===== config.mk =====
export PLATFORM = asap7
export DESIGN_NAME = seed_random_2_card_dealer
export DESIGN_NICKNAME = d
export VERILOG_FILES = /design/src/rtl/seed_random_2_pkg.sv /design/src/rtl/seed_random_2_card_decode.sv /design/src/rtl/seed_random_2_card_dealer.sv
export SDC_FILE = /design/constraint.sdc
export NUM_CORES = 1
export LEC_CHECK = 0
export BUFFER_PORTS_ARGS = -buffer_cell BUFx2_ASAP7_75t_R
export CAP_MARGIN = 10
export CORE_UTILIZATION = 60
export CORNER = WC
export CTS_CLUSTER_DIAMETER = 10
export CTS_CLUSTER_SIZE = 28
export DETAILED_ROUTE_END_ITERATION = 8
export PLACE_DENSITY = 0.81
export SLEW_MARGIN = 30
export SYNTH_ARGS = -nofsm -noshare
export SYNTH_HDL_FRONTEND = slang
export SYNTH_SLANG_ARGS = --single-unit

===== constraint.sdc =====
# times in ps, capacitances in fF
create_clock -name clk_cd_i -period 1540 [get_ports clk_cd_i]
set_clock_uncertainty 20 [all_clocks]
set_input_delay 308 -clock clk_cd_i [delete_from_list [all_inputs] [get_ports clk_cd_i]]
set_output_delay 308 -clock clk_cd_i [all_outputs]
set_load 1 [all_outputs]

===== src/rtl/seed_random_2_pkg.sv =====
// rtl/seed_random_2_pkg.sv - shared deck constants and dealer state encoding
package seed_random_2_pkg;

  localparam int DECK_SIZE = 52;
  localparam int RANKS     = 13;

  localparam logic [5:0] LAST_SLOT  = 6'(DECK_SIZE - 1);
  localparam logic [5:0] FULL_COUNT = 6'(DECK_SIZE);
  localparam logic [3:0] FACE_VALUE = 4'd10;

  typedef enum logic {
    IDLE  = 1'b0,
    PROBE = 1'b1
  } dealer_state_e;

endpackage


===== src/rtl/seed_random_2_card_decode.sv =====
// rtl/seed_random_2_card_decode.sv - slot index to suit, rank and blackjack value
module seed_random_2_card_decode
  import seed_random_2_pkg::*;
#(
  parameter int unsigned ACE_VALUE = 11
) (
  input  logic [5:0] idx,
  output logic [1:0] suit,
  output logic [3:0] rank,
  output logic [3:0] value
);

  logic [3:0] offset;

  // Divide by 13 with three compares; offset is the position inside the suit.
  always_comb begin
    suit   = 2'd0;
    offset = idx[3:0];
    if (idx >= 6'(3 * RANKS)) begin
      suit   = 2'd3;
      offset = 4'(idx - 6'(3 * RANKS));
    end else if (idx >= 6'(2 * RANKS)) begin
      suit   = 2'd2;
      offset = 4'(idx - 6'(2 * RANKS));
    end else if (idx >= 6'(RANKS)) begin
      suit   = 2'd1;
      offset = 4'(idx - 6'(RANKS));
    end
  end

  // Rank is one-based; aces use the configured value, courts count as ten.
  always_comb begin
    rank = offset + 4'd1;
    if (rank == 4'd1) begin
      value = 4'(ACE_VALUE);
    end else if (rank >= 4'd11) begin
      value = FACE_VALUE;
    end else begin
      value = rank;
    end
  end

endmodule


===== src/rtl/seed_random_2_card_dealer.sv =====
// rtl/seed_random_2_card_dealer.sv - unique-card dealer fed by the free-running random byte counter
module seed_random_2_card_dealer
  import seed_random_2_pkg::*;
#(
  parameter int          RND_W     = 8,
  parameter int unsigned ACE_VALUE = 11
) (
  input  logic             clk_cd_i,
  input  logic             rst_cd_i,
  input  logic             deal_req_i,
  input  logic             shuffle_i,
  input  logic [RND_W-1:0] rnd_byte_i,
  output logic             cnt_run_o,
  output logic             busy_o,
  output logic             card_valid_o,
  output logic [5:0]       card_idx_o,
  output logic [1:0]       card_suit_o,
  output logic [3:0]       card_rank_o,
  output logic [3:0]       card_value_o,
  output logic [5:0]       cards_left_o,
  output logic             deck_empty_o
);

  dealer_state_e        state_q, state_d;
  logic [DECK_SIZE-1:0] mask_q, mask_d;
  logic [5:0]           probe_idx_q, probe_idx_d;
  logic [5:0]           cards_left_q, cards_left_d;
  logic                 card_valid_q, card_valid_d;
  logic [5:0]           card_idx_q, card_idx_d;
  logic [1:0]           card_suit_q, card_suit_d;
  logic [3:0]           card_rank_q, card_rank_d;
  logic [3:0]           card_value_q, card_value_d;

  logic [5:0]           start_slot;
  logic [1:0]           dec_suit;
  logic [3:0]           dec_rank;
  logic [3:0]           dec_value;

  // The reducer only works for an 8-bit byte: at most four subtractions of 52.
  always_comb begin
    if (rnd_byte_i >= 8'd208) begin
      start_slot = 6'(rnd_byte_i - 8'd208);
    end else if (rnd_byte_i >= 8'd156) begin
      start_slot = 6'(rnd_byte_i - 8'd156);
    end else if (rnd_byte_i >= 8'd104) begin
      start_slot = 6'(rnd_byte_i - 8'd104);
    end else if (rnd_byte_i >= 8'd52) begin
      start_slot = 6'(rnd_byte_i - 8'd52);
    end else begin
      start_slot = 6'(rnd_byte_i);
    end
  end

  // Decode the slot under the probe so the result is ready to register on a hit.
  seed_random_2_card_decode #(
    .ACE_VALUE (ACE_VALUE)
  ) u_decode (
    .idx   (probe_idx_q),
    .suit  (dec_suit),
    .rank  (dec_rank),
    .value (dec_value)
  );

  // Next-state logic: shuffle overrides everything; a probe walks forward until a free slot.
  always_comb begin
    state_d      = state_q;
    mask_d       = mask_q;
    probe_idx_d  = probe_idx_q;
    cards_left_d = cards_left_q;
    card_valid_d = 1'b0;
    card_idx_d   = card_idx_q;
    card_suit_d  = card_suit_q;
    card_rank_d  = card_rank_q;
    card_value_d = card_value_q;

    if (shuffle_i) begin
      mask_d       = '0;
      cards_left_d = FULL_COUNT;
      state_d      = IDLE;
    end else begin
      case (state_q)
        IDLE: begin
          if (deal_req_i && (cards_left_q != 6'd0)) begin
            probe_idx_d = start_slot;
            state_d     = PROBE;
          end
        end
        PROBE: begin
          if (mask_q[probe_idx_q]) begin
            probe_idx_d = (probe_idx_q == LAST_SLOT) ? 6'd0 : probe_idx_q + 6'd1;
          end else begin
            mask_d[probe_idx_q] = 1'b1;
            cards_left_d        = cards_left_q - 6'd1;
            card_valid_d        = 1'b1;
            card_idx_d          = probe_idx_q;
            card_suit_d         = dec_suit;
            card_rank_d         = dec_rank;
            card_value_d        = dec_value;
            state_d             = IDLE;
          end
        end
        default: state_d = IDLE;
      endcase
    end
  end

  // State register.
  always_ff @(posedge clk_cd_i or negedge rst_cd_i) begin
    if (!rst_cd_i) begin
      state_q <= IDLE;
    end else begin
      state_q <= state_d;
    end
  end

  // Deck mask, probe pointer and registered card outputs.
  always_ff @(posedge clk_cd_i or negedge rst_cd_i) begin
    if (!rst_cd_i) begin
      mask_q       <= '0;
      probe_idx_q  <= 6'd0;
      cards_left_q <= FULL_COUNT;
      card_valid_q <= 1'b0;
      card_idx_q   <= 6'd0;
      card_suit_q  <= 2'd0;
      card_rank_q  <= 4'd0;
      card_value_q <= 4'd0;
    end else begin
      mask_q       <= mask_d;
      probe_idx_q  <= probe_idx_d;
      cards_left_q <= cards_left_d;
      card_valid_q <= card_valid_d;
      card_idx_q   <= card_idx_d;
      card_suit_q  <= card_suit_d;
      card_rank_q  <= card_rank_d;
      card_value_q <= card_value_d;
    end
  end

  // The counter runs only while idle, so the sampled byte is frozen during a deal.
  assign cnt_run_o    = (state_q == IDLE);
  assign busy_o       = (state_q == PROBE);
  assign card_valid_o = card_valid_q;
  assign card_idx_o   = card_idx_q;
  assign card_suit_o  = card_suit_q;
  assign card_rank_o  = card_rank_q;
  assign card_value_o = card_value_q;
  assign cards_left_o = cards_left_q;
  assign deck_empty_o = (cards_left_q == 6'd0);

endmodule


==> impl_results.md, run 1 <==
* Most frequent cells in the layout: INVx1 (92), DFFASRHQNx1 (82), TIEHIx1 (82)
* Core Util, Final at 64.1%
* Hold bufs inserted after CTS at 0
* Inst Count DP at 776
* YS warnings at 1
* CP startpoint kind: flip-flop
* Maximum clock insertion buffer count at 2
* Critical Path Max Stage Delay at 161 ps
* Area Overhead vs Synth at 3.13%
* Antenna-violating nets left at 0
* Nets at 715
* Final instance area at 88.4 sq um
* Post-placement cell area at 86.5 sq um
* Fin crit period at 846 ps
* Ant diodes at 0
* Number of cell rows at 43
* RSZ-0062 raised after global routing: false
* Die height at 14.0 um
* F_max at 1180 MHz
* Area taken by multi-input logic gates at 41.5 sq um
* Setup_tns at 0 ps
* Register Area at 31.1 sq um
* Root Driver: BUFx4
* Post-synth top area share at 36.2%
* Largest area contributor in the netlist: DFFASRHQNx1
* H-tree levels at 3
* Tot Pwr at 0.228 mW
* Syn Inst Count at 672
* Initial DRT Pass Iterations at 4
* CTS Buf Count at 9
* Syn_area_per_cell at 0.128 sq um
* Hold Crit Class: flip-flop to flip-flop
* Slew at the pin closest to its max-slew limit at 212 ps
* Max_cap viols at 0
* Worst path cell trace: BUFx2 -> INVx2 -> AND3x1 -> AO221x1 -> OA31x2 -> AOI22x1 -> AND3x1 -> OA21x2
* Pwr Density at 2580 nW/um^2
* Status: finished, final reports clean
* Fill count at 730
* Max Slew Vio Count at 0
* Post-synthesis sequential area ratio at 36.2%
* CTS tree: built
* Register bit count reported by yosys at 82
* Routed len/inst at 2.20 um
* CP required at 1587 ps
* Setup violators final at 0
* Congestion Overflow GR at 0
* # resized after CTS at 0
* Gp weighted congestion at 0.547
* Slowest cell on the critical path: DFFASRHQNx1
* Largest cells by area after synthesis: DFFASRHQNx1 (36%), AO32x1 (8.6%), BUFx2 (7.7%)
* Vias at 6480
* Detailed Place HPWL at 1170 um
* Top Ports at 38
* Port Buf Inserts at 37
* Clock Latency Late Sink at 95 ps
* Core area at 138 sq um
* Unique masters post-synth at 40
* Vias per inst at 8.16
* Final Hold Violating Endpoints at 0
* Worst setup EP type: flip-flop
* Initial core utilization at 62.2%
* Number of global-route vias before repair at 5712
* Share of layout cells above drive strength 1 at 26.1%
* Most frequent CP cell: AND3x1
* Final Non-Filler Cells at 794
* Gr usage total at 11.0%
* Leakage power at 805 nW
* VDD IR-drop max at 0.963 mV
* Fin crit share at 54.9%
* Drt first-iter violations at 240
* Critical Path Fanout Max at 19
* Cell Area, Synth at 85.8 sq um
* Die area at 195 sq um
* Die Width at 14.0 um
* CP Data Arrival Time at 893 ps
* Max-slew headroom at 33.7%
* First-pass GRT wire length at 2800 um
* WL final at 1750 um
* Crit Path Class: flip-flop to flip-flop
* Clk sinks at 82
* Pin count of the biggest net entering global routing at 58
* Post-CTS Setup Bufs at 0
* Number of remaining DRC errors at 0
* Commonest non-fill, non-tap cell in the layout: INVx1
* Clock-pin slew on the worst setup and hold paths at 38 ps
==> through the flow <==
stage | hold WS [ps] | setup WS [ps]
2_1_floorplan | 59.1 | 887
3_3_place_gp | 61.9 | 714
3_5_place_dp | 62.9 | 701
4_1_cts | 62.3 | 697
5_1_grt | 63.5 | 669
6_report | 61.6 | 694
==> layer usage <==
layer / up-vias / track usage [%] / share of wire, % / wire length (um)
M1: 2327 / - / - / -
M2: 3482 / 25.0 / 32 / 558
M3: 626 / 23.2 / 52 / 914
M4: 45 / 2.49 / 13 / 228
M5: 0 / 3.07 / 2.6 / 45
M6: 0 / 0 / 0 / 0
M7: - / 0 / 0 / 0
==> flip-flops by register name (all words and copies together), names as in the netlist <==
| name | count |
|---|---|
| busy_o | 1 |
| card_idx_o | 6 |
| card_rank_o | 4 |
| card_suit_o | 2 |
| card_valid_o | 1 |
| card_value_o | 4 |
| cards_left_o | 6 |
| mask_q | 52 |
| probe_idx_q | 6 |
==> worst paths after layout <==
kind	start	end	slack, ps	cells after the start
max reg2reg	probe_idx_q[1]$_DFFE_PN0P_	card_suit_o[1]$_DFFE_PN0P_	694	8
max in group asynchronous	rst_cd_i	busy_o$_DFF_PN0_	1087	2
min reg2reg	card_rank_o[0]$_DFFE_PN0P_	card_rank_o[0]$_DFFE_PN0P_	62	1
min	card_rank_o[0]$_DFFE_PN0P_	card_rank_o[0]$_DFFE_PN0P_	62	1
max	probe_idx_q[1]$_DFFE_PN0P_	card_suit_o[1]$_DFFE_PN0P_	694	8
min in group asynchronous	rst_cd_i	cards_left_o[1]$_DFFE_PN0P_	224	1
==> kinds of logic (layout without fill, tap and decap cells) <==
family	after synthesis	count (layout)	synth area share [%]
compound gates	216	216	30.1
buf+inv	207	162	15.3
simple gates	160	160	17.2
flops	82	82	36.2
xor+xnor	6	6	1.12
other cells	1	82	0.0510
==> cell usage after synthesis <==
cell type	count
XOR2x2	1
AO222x2	1
NOR3x1	1
AO21x1	35
AND4x1	2
AO32x1	63
AO221x1	15
OAI22x1	3
OA31x2	7
AOI21x1	10
OR5x1	4
AND5x2	1
AO31x2	3
AND2x2	30
XNOR2x2	5
OA211x2	21
AO22x1	7
NAND2x1	24
INVx2	4
AOI221x1	1
OR2x2	9
AND3x1	35
OR3x1	21
BUFx3	11
AOI22x1	6
OR4x2	1
TIEHIx1	1
BUFx4f	1
NOR2x2	1
INVx1	93
OA21x2	34
OR4x1	16
OA22x2	1
AOI211x1	1
BUFx6f	6
DFFASRHQNx1	82
OAI21x1	8
NOR2x1	15
BUFx2	91
BUFx12f	1
==> worst max-delay path, delay by kind of cell, from the launching register on <==
kind | cells | cell delay, ps
compound gates | 4 | 231
simple gates | 2 | 215
buf+inv | 2 | 180
flops | 1 | 161
==> layout make-up <==
class / count / share of cell area (%)
inverters: 97 / 4.88
well taps: 86 / 2.84
clock inverters: 3 / 0.313
multi-input cells: 382 / 46.9
repair buffers: 49 / 4.27
flip-flops and latches: 82 / 35.1
clock buffers: 13 / 1.60
tie cells: 82 / 4.06
==> power breakdown <==
group	total, mW	internal (mW)	leakage [nW]	switching [mW]
Sequential	0.0533	0.0474	169	0.00570
Clock	0.0305	0.0135	27.9	0.0170
Combinational	0.144	0.0610	608	0.0827
Total	0.228	0.122	805	0.105
No activity file was read; power rests on OpenSTA's default activity.
==> run 2, diff against run 1 <==
--- a/config.mk
+++ b/config.mk
@@ -5,6 +5,7 @@
 export SDC_FILE = /design/constraint.sdc
 export NUM_CORES = 1
 export LEC_CHECK = 0
+export ABC_AREA = 1
 export BUFFER_PORTS_ARGS = -buffer_cell BUFx2_ASAP7_75t_R
 export CAP_MARGIN = 10
 export CORE_UTILIZATION = 60
==> constraint.sdc (replaced) <==
# times in ps, capacitances in fF
create_clock -name clk_cd_i -period 885 [get_ports clk_cd_i]
set_clock_uncertainty 20 [all_clocks]
set_input_delay 177 -clock clk_cd_i [delete_from_list [all_inputs] [get_ports clk_cd_i]]
set_output_delay 177 -clock clk_cd_i [all_outputs]
set_load 1 [all_outputs]
==> run 2 against run 1 <==
Net effect:
- first-iteration DRC count decreased by 48%
- largest cell class unchanged
- global-route usage is 0.35 points lower
- register-to-register slack got worse by 550 ps
==> impl_results.md, run 2 <==
* Largest cells by area after synthesis: DFFASRHQNx1 (37%), OAI21x1 (11%), NOR2x1 (11%)
* Most frequent CP cell: OAI21x1
* Die Width at 13.9 um
* Critical Path Max Stage Delay at 178 ps
* Gr usage total at 10.7%
* Max Slew Vio Count at 0
* Core Util, Final at 67.7%
* Commonest non-fill, non-tap cell in the layout: NOR2x1
* Slowest cell on the critical path: DFFASRHQNx1
* Drt first-iter violations at 124
* YS warnings at 1
* Setup violators final at 0
* Port Buf Inserts at 37
* Number of cell rows at 43
* Core area at 137 sq um
* Post-synthesis sequential area ratio at 36.9%
* Root Driver: BUFx4
* Post-placement cell area at 91.0 sq um
* Most frequent cell after synthesis: NOR2x1
* Top reg by flops: mask_q
* Largest area contributor in the netlist: DFFASRHQNx1
* Fill count at 734
* Max reg flops at 52
* M2 wire length at 588 um
* Maximum clock insertion buffer count at 2
* Die height at 13.9 um
* Fin crit share at 83.8%
* Final setup margin at 144 ps
* Worst path cell trace: NOR2x2 -> NAND2x2 -> INVx2 -> AOI22x1 -> NAND2x1 -> OAI21x1 -> OAI21x1 -> NOR3x2 -> BUFx5 -> NAND2x1 -> OAI21x1
* Status: finished, final reports clean
* Area taken by multi-input logic gates at 46.0 sq um
* Unique masters post-synth at 33
* Most frequent cells in the layout: NOR2x1 (109), OAI21x1 (83), DFFASRHQNx1 (82), TIEHIx1 (82), AO21x1 (68)
* Register Area at 31.1 sq um
* Register bit count reported by yosys at 82
* Routed len/inst at 1.90 um
* Ant diodes at 0
* WL final at 1630 um
* CP bufs+invs at 2
* Number of global-route vias before repair at 5531
* RSZ-0062 raised after global routing: false
* CTS tree: built
* Congestion Overflow GR at 0
* Worst setup EP type: flip-flop
* Max-slew headroom at 34.2%
* Most used DFF post-synth: DFFASRHQNx1
* Cell Area, Synth at 84.3 sq um
* Detailed Place HPWL at 1200 um
* # resized after CTS at 0
* Gp weighted congestion at 0.557
* Share of layout cells above drive strength 1 at 20.7%
* Fin crit period at 741 ps
* Pwr Density at 3590 nW/um^2
* CTS Buf Count at 9
* Clock-pin slew on the worst setup and hold paths at 35 ps
* Critical Path Fanout Max at 43
* Hold Crit Class: input port to async pin
* Final instance area at 93.0 sq um
* Vias at 5927
* Routed length on M4 at 175 um
* F_max at 1350 MHz
* Die area at 192 sq um
* Number of remaining DRC errors at 0
* Asr flop ratio synth at 100%
* Vias per inst at 6.94
* CP required at 926 ps
* Syn Inst Count at 651
* Max_cap viols at 0
* Top cells by instance count after synthesis: NOR2x1 (109), OAI21x1 (83), DFFASRHQNx1 (82)
* Post-CTS Setup Bufs at 0
* Detail Route M3 WL at 833 um
* Clock Latency Late Sink at 95 ps
* Crit Path Class: flip-flop to flip-flop
* Clk sinks at 82
* VDD IR-drop max at 1.31 mV
* Initial core utilization at 61.4%
* Area Overhead vs Synth at 10.3%
* CP Data Arrival Time at 782 ps
* Initial DRT Pass Iterations at 3
* H-tree levels at 3
* Leakage power at 928 nW
* Setup_tns at 0 ps
* Top Ports at 38
* CP startpoint kind: flip-flop
* First-pass GRT wire length at 2670 um
* Pin count of the biggest net entering global routing at 44
* CP delay by family, top: simple AND/OR/NAND/NOR gates
* Post-synth top area share at 36.9%
* Syn_area_per_cell at 0.130 sq um
* Pre-CTS WS at 131 ps
* Slew at the pin closest to its max-slew limit at 211 ps
* Final Hold Violating Endpoints at 0
* R2R Setup Slk at 144 ps
* Antenna-violating nets left at 0
* Nets at 776
* Hold bufs inserted after CTS at 0
==> run 2: cell types whose count changed after synthesis, sizes merged, moves of 17 or more <==
cell / before / now
NOR2: 16 / 115
BUF: 110 / 33
OAI21: 8 / 83
AO32: 63 / 0
NAND2: 24 / 62
AO21: 35 / 68
OA21: 34 / 6
OA211: 21 / 0
INV: 97 / 78
OR3: 21 / 2
OR4: 17 / 0
==> run 2: cell type report <==
| type | count | share of cell area, % |
|---|---|---|
| Multi-Input combinational cell | 457 | 49.5 |
| Tie cell | 82 | 3.86 |
| Clock buffer | 14 | 1.66 |
| Inverter | 78 | 3.97 |
| Tap cell | 86 | 2.70 |
| Timing Repair Buffer | 54 | 4.81 |
| Clock inverter | 1 | 0.0941 |
| Sequential cell | 82 | 33.4 |
==> run 2: through the flow <==
step                hold WS [ps]  cells  power (mW)
floorplan                   59.3    732       0.256
global placement            62.7    833       0.277
detailed placement          62.7    835       0.280
CTS                         59.9    850       0.333
global route                54.1    854       0.347
finish                      61.1    854       0.334
==> run 2: per-layer routing <==
| metal | track usage [%] | share of wire (%) |
|---|---|---|
| M7 | 0 | 0 |
| M3 | 22.1 | 51 |
| M2 | 25.2 | 36 |
| M6 | 0 | 0 |
| M5 | 2.01 | 1.7 |
| M4 | 2.81 | 11 |
==> run 2: final timing paths <==
path | depth (start not counted) | endpoint | startpoint
worst max-delay path | 11 | card_idx_o[5]$_DFFE_PN0P_ | probe_idx_q[1]$_DFFE_PN0P_
worst min-delay path | 1 | card_value_o[1]$_DFFE_PN0P_ | rst_cd_i
worst max register to register | 11 | card_idx_o[5]$_DFFE_PN0P_ | probe_idx_q[1]$_DFFE_PN0P_
worst min register to register | 1 | card_idx_o[0]$_DFFE_PN0P_ | card_idx_o[0]$_DFFE_PN0P_
max in group asynchronous | 2 | mask_q[38]$_DFFE_PN0P_ | rst_cd_i
min in group clk_cd_i | 1 | card_idx_o[0]$_DFFE_PN0P_ | card_idx_o[0]$_DFFE_PN0P_
==> run 2: worst reg2reg max path: cells and delay by family, from the launching register on <==
family                 cells  stage delay [ps]
AOI/OAI and AO/OA          4              118
buffers and inverters      2              132
and+or+nand+nor            5              262
DFF                        1              178
==> run 2: cell families (layout without fill, tap and decap cells) <==
logic type | count (synthesis) | after routing | synth area share, %
other | 1 | 82 | 0.0519
XOR/XNOR | 12 | 12 | 2.28
flip-flops | 82 | 82 | 36.9
AO/OA/AOI/OAI | 189 | 189 | 24.1
AND/OR/NAND/NOR | 256 | 256 | 28.2
buffers and inverters | 111 | 147 | 8.51
==> run 2: report_power, final <==
part / total [mW] / leakage, nW / internal, mW / switching, mW
logic: 0.187 / 739 / 0.0674 / 0.119
registers: 0.0942 / 162 / 0.0786 / 0.0154
clock network: 0.0533 / 27.6 / 0.0247 / 0.0285
total: 0.334 / 928 / 0.171 / 0.163
==> run 3, diff against run 2 <==
==> constraint.sdc (replaced) <==
# times in ps, capacitances in fF
create_clock -name clk_cd_i -period 690 [get_ports clk_cd_i]
set_clock_uncertainty 20 [all_clocks]
set_input_delay 138 -clock clk_cd_i [delete_from_list [all_inputs] [get_ports clk_cd_i]]
set_output_delay 138 -clock clk_cd_i [all_outputs]
set_load 1 [all_outputs]
==> run 3 against run 2 <==
Net effect:
- die area unchanged
- cell count up 0.70%
- via count down 1.0%
- design area up 0.49%
- sequential share of layout area down 0.16 points
- first-iteration DRC count up 32%
- power up 28%
- clock power up 23%
- clock-buffer cell count down 4
- critical endpoint is now card_idx_o[0]$_DFFE_PN0P_
- largest power group unchanged
==> impl_results.md, run 3 (same netlist as run 2, synthesis figures left out) <==
* Status: finished, final reports clean
* Crit Path Class: flip-flop to flip-flop
* Top reg by flops: mask_q
* Port Buf Inserts at 37
* Hold bufs inserted after CTS at 0
* Top Ports at 38
* R2r startpoint: probe_idx_q[3]$_DFFE_PN0P_
* CP startpoint kind: flip-flop
* Number of remaining DRC errors at 0
* F_max at 1500 MHz
* H-tree levels at 3
* Slew at the pin closest to its max-slew limit at 183 ps
* Leakage power at 938 nW
* Drt first-iter violations at 164
* Max_cap viols at 0
* CTS Buf Count at 9
* Die height at 13.9 um
* Routed length on M4 at 133 um
* Max-slew headroom at 42.7%
* Clock Latency Late Sink at 97 ps
* RSZ-0062 raised after global routing: false
* Detailed Place HPWL at 1220 um
* CP delay by family, top: buffers and inverters
* Gp weighted congestion at 0.580
* Routed len/inst at 1.90 um
* Worst path cell trace: INVx3 -> NOR2x1 -> INVx1 -> AO21x1 -> NAND3x1 -> NOR3x2 -> BUFx6f -> NAND2x1 -> OAI21x1
* Core area at 137 sq um
* Final Hold Violating Endpoints at 0
* Initial core utilization at 61.4%
* Hold Crit Class: input port to async pin
* Area Overhead vs Synth at 10.8%
* Setup_tns at 0 ps
* Congestion Overflow GR at 0
* Max reg flops at 52
* Vias at 5865
* First-pass GRT wire length at 2720 um
* Pwr Density at 4570 nW/um^2
* Die area at 192 sq um
* Tot Pwr at 0.427 mW
* CTS tree: built
* Critical Path Max Stage Delay at 162 ps
* R2R Setup Slk at 25 ps
* Share of layout cells above drive strength 1 at 21.3%
* Vias per inst at 6.82
* Setup violators final at 0
* Worst setup EP type: flip-flop
* Number of global-route vias before repair at 5534
* R2R depth at 9
* Post-CTS Setup Bufs at 0
* Number of cell rows at 43
* Fill count at 727
* Ant diodes at 0
* Die Width at 13.9 um
* Commonest non-fill, non-tap cell in the layout: NOR2x1
* Antenna-violating nets left at 0
* # resized after CTS at 0
* Initial DRT Pass Iterations at 4
* Fin crit share at 96.4%
* Max Slew Vio Count at 0
* Root Driver: BUFx4
* Detail Route M3 WL at 875 um
* Most frequent cells in the layout: NOR2x1 (109), OAI21x1 (83), DFFASRHQNx1 (82), TIEHIx1 (82), AO21x1 (68)
* VDD IR-drop max at 1.71 mV
* Clk sinks at 82
* Fin crit period at 665 ps
* CP bufs+invs at 3
* CP Data Arrival Time at 709 ps
* Highest metal used: M5
* M2 wire length at 592 um
* WL final at 1640 um
* Pin count of the biggest net entering global routing at 62
* Slowest cell on the critical path: DFFASRHQNx1
* Critical Path Fanout Max at 61
* Gr usage total at 10.9%
* Maximum clock insertion buffer count at 2
* CP required at 734 ps
* Clock-pin slew on the worst setup and hold paths at 40 ps
* Reg2reg end: card_idx_o[0]$_DFFE_PN0P_
* Nets at 781
==> run 3: cell types whose count changed in the layout (fill, tap and decap cells not counted) <==
cell | before | now
INVx3 | 1 | 4
INVx5 | 0 | 1
BUFx6f | 0 | 2
BUFx5 | 1 | 2
INVx4 | 2 | 3
BUFx10 | 3 | 0
BUFx12f | 1 | 2
BUFx8 | 0 | 1
BUFx2 | 46 | 49
BUFx4f | 2 | 0
BUFx3 | 6 | 4
==> run 3: worst max-delay path by stage <==
stage | start | to | slack (ps) | cells after the start
3_3_place_gp | probe_idx_q[3]$_DFFE_PN0P_ | card_suit_o[0]$_DFFE_PN0P_ | 39 | 9
2_1_floorplan | probe_idx_q[4]$_DFFE_PN0P_ | cards_left_o[1]$_DFFE_PN0P_ | 124 | 11
4_1_cts | probe_idx_q[1]$_DFFE_PN0P_ | card_idx_o[4]$_DFFE_PN0P_ | 36 | 12
6_report | probe_idx_q[3]$_DFFE_PN0P_ | card_idx_o[0]$_DFFE_PN0P_ | 25 | 9
3_5_place_dp | probe_idx_q[1]$_DFFE_PN0P_ | card_idx_o[4]$_DFFE_PN0P_ | 44 | 12
5_1_grt | probe_idx_q[1]$_DFFE_PN0P_ | card_idx_o[5]$_DFFE_PN0P_ | 6 | 12
==> run 3: routing by layer <==
| metal | vias to the layer above | GRT usage, % |
|---|---|---|
| M6 | 0 | 0 |
| M3 | 321 | 23.1 |
| M1 | 2226 | - |
| M7 | - | 0 |
| M2 | 3280 | 24.7 |
| M4 | 38 | 2.20 |
| M5 | 0 | 3.13 |
==> run 3: worst reg2reg max path, stage delays in order, from the launching register on <==
cell	delay, ps
DFFASRHQNx1	162
INVx3	73
NOR2x1	67
INVx1	49
AO21x1	46
NAND3x1	34
NOR3x2	37
BUFx6f	83
NAND2x1	45
OAI21x1	18
==> run 3: final cells by class <==
class | count | area (sq um) | share of cell area [%]
Tie cell | 82 | 3.59 | 3.84
Timing Repair Buffer | 59 | 4.97 | 5.32
Multi-Input combinational cell | 457 | 46.0 | 49.3
Inverter | 78 | 3.69 | 3.95
Sequential cell | 82 | 31.1 | 33.3
Clock buffer | 10 | 1.09 | 1.17
Tap cell | 86 | 2.51 | 2.68
Clock inverter | 6 | 0.496 | 0.530
==> run 3: power by group <==
group	switching, mW	internal [mW]	total, mW
clock network	0.0403	0.0255	0.0658
logic	0.154	0.0882	0.243
registers	0.0181	0.101	0.119
==> run 3: per-stage QoR <==
stage	cells	worst slack, ps	hold WS, ps	instance area, sq um	util [%]
final	860	24.7	14.2	93.5	68.1
after floorplan	732	124	59.3	87.9	-
after detailed placement	844	44.3	62.8	91.9	66.9
after global placement	842	39.0	62.0	91.3	66.5
after CTS	860	35.9	12.0	93.5	68.1
after global routing	860	6.41	6.97	93.5	68.1
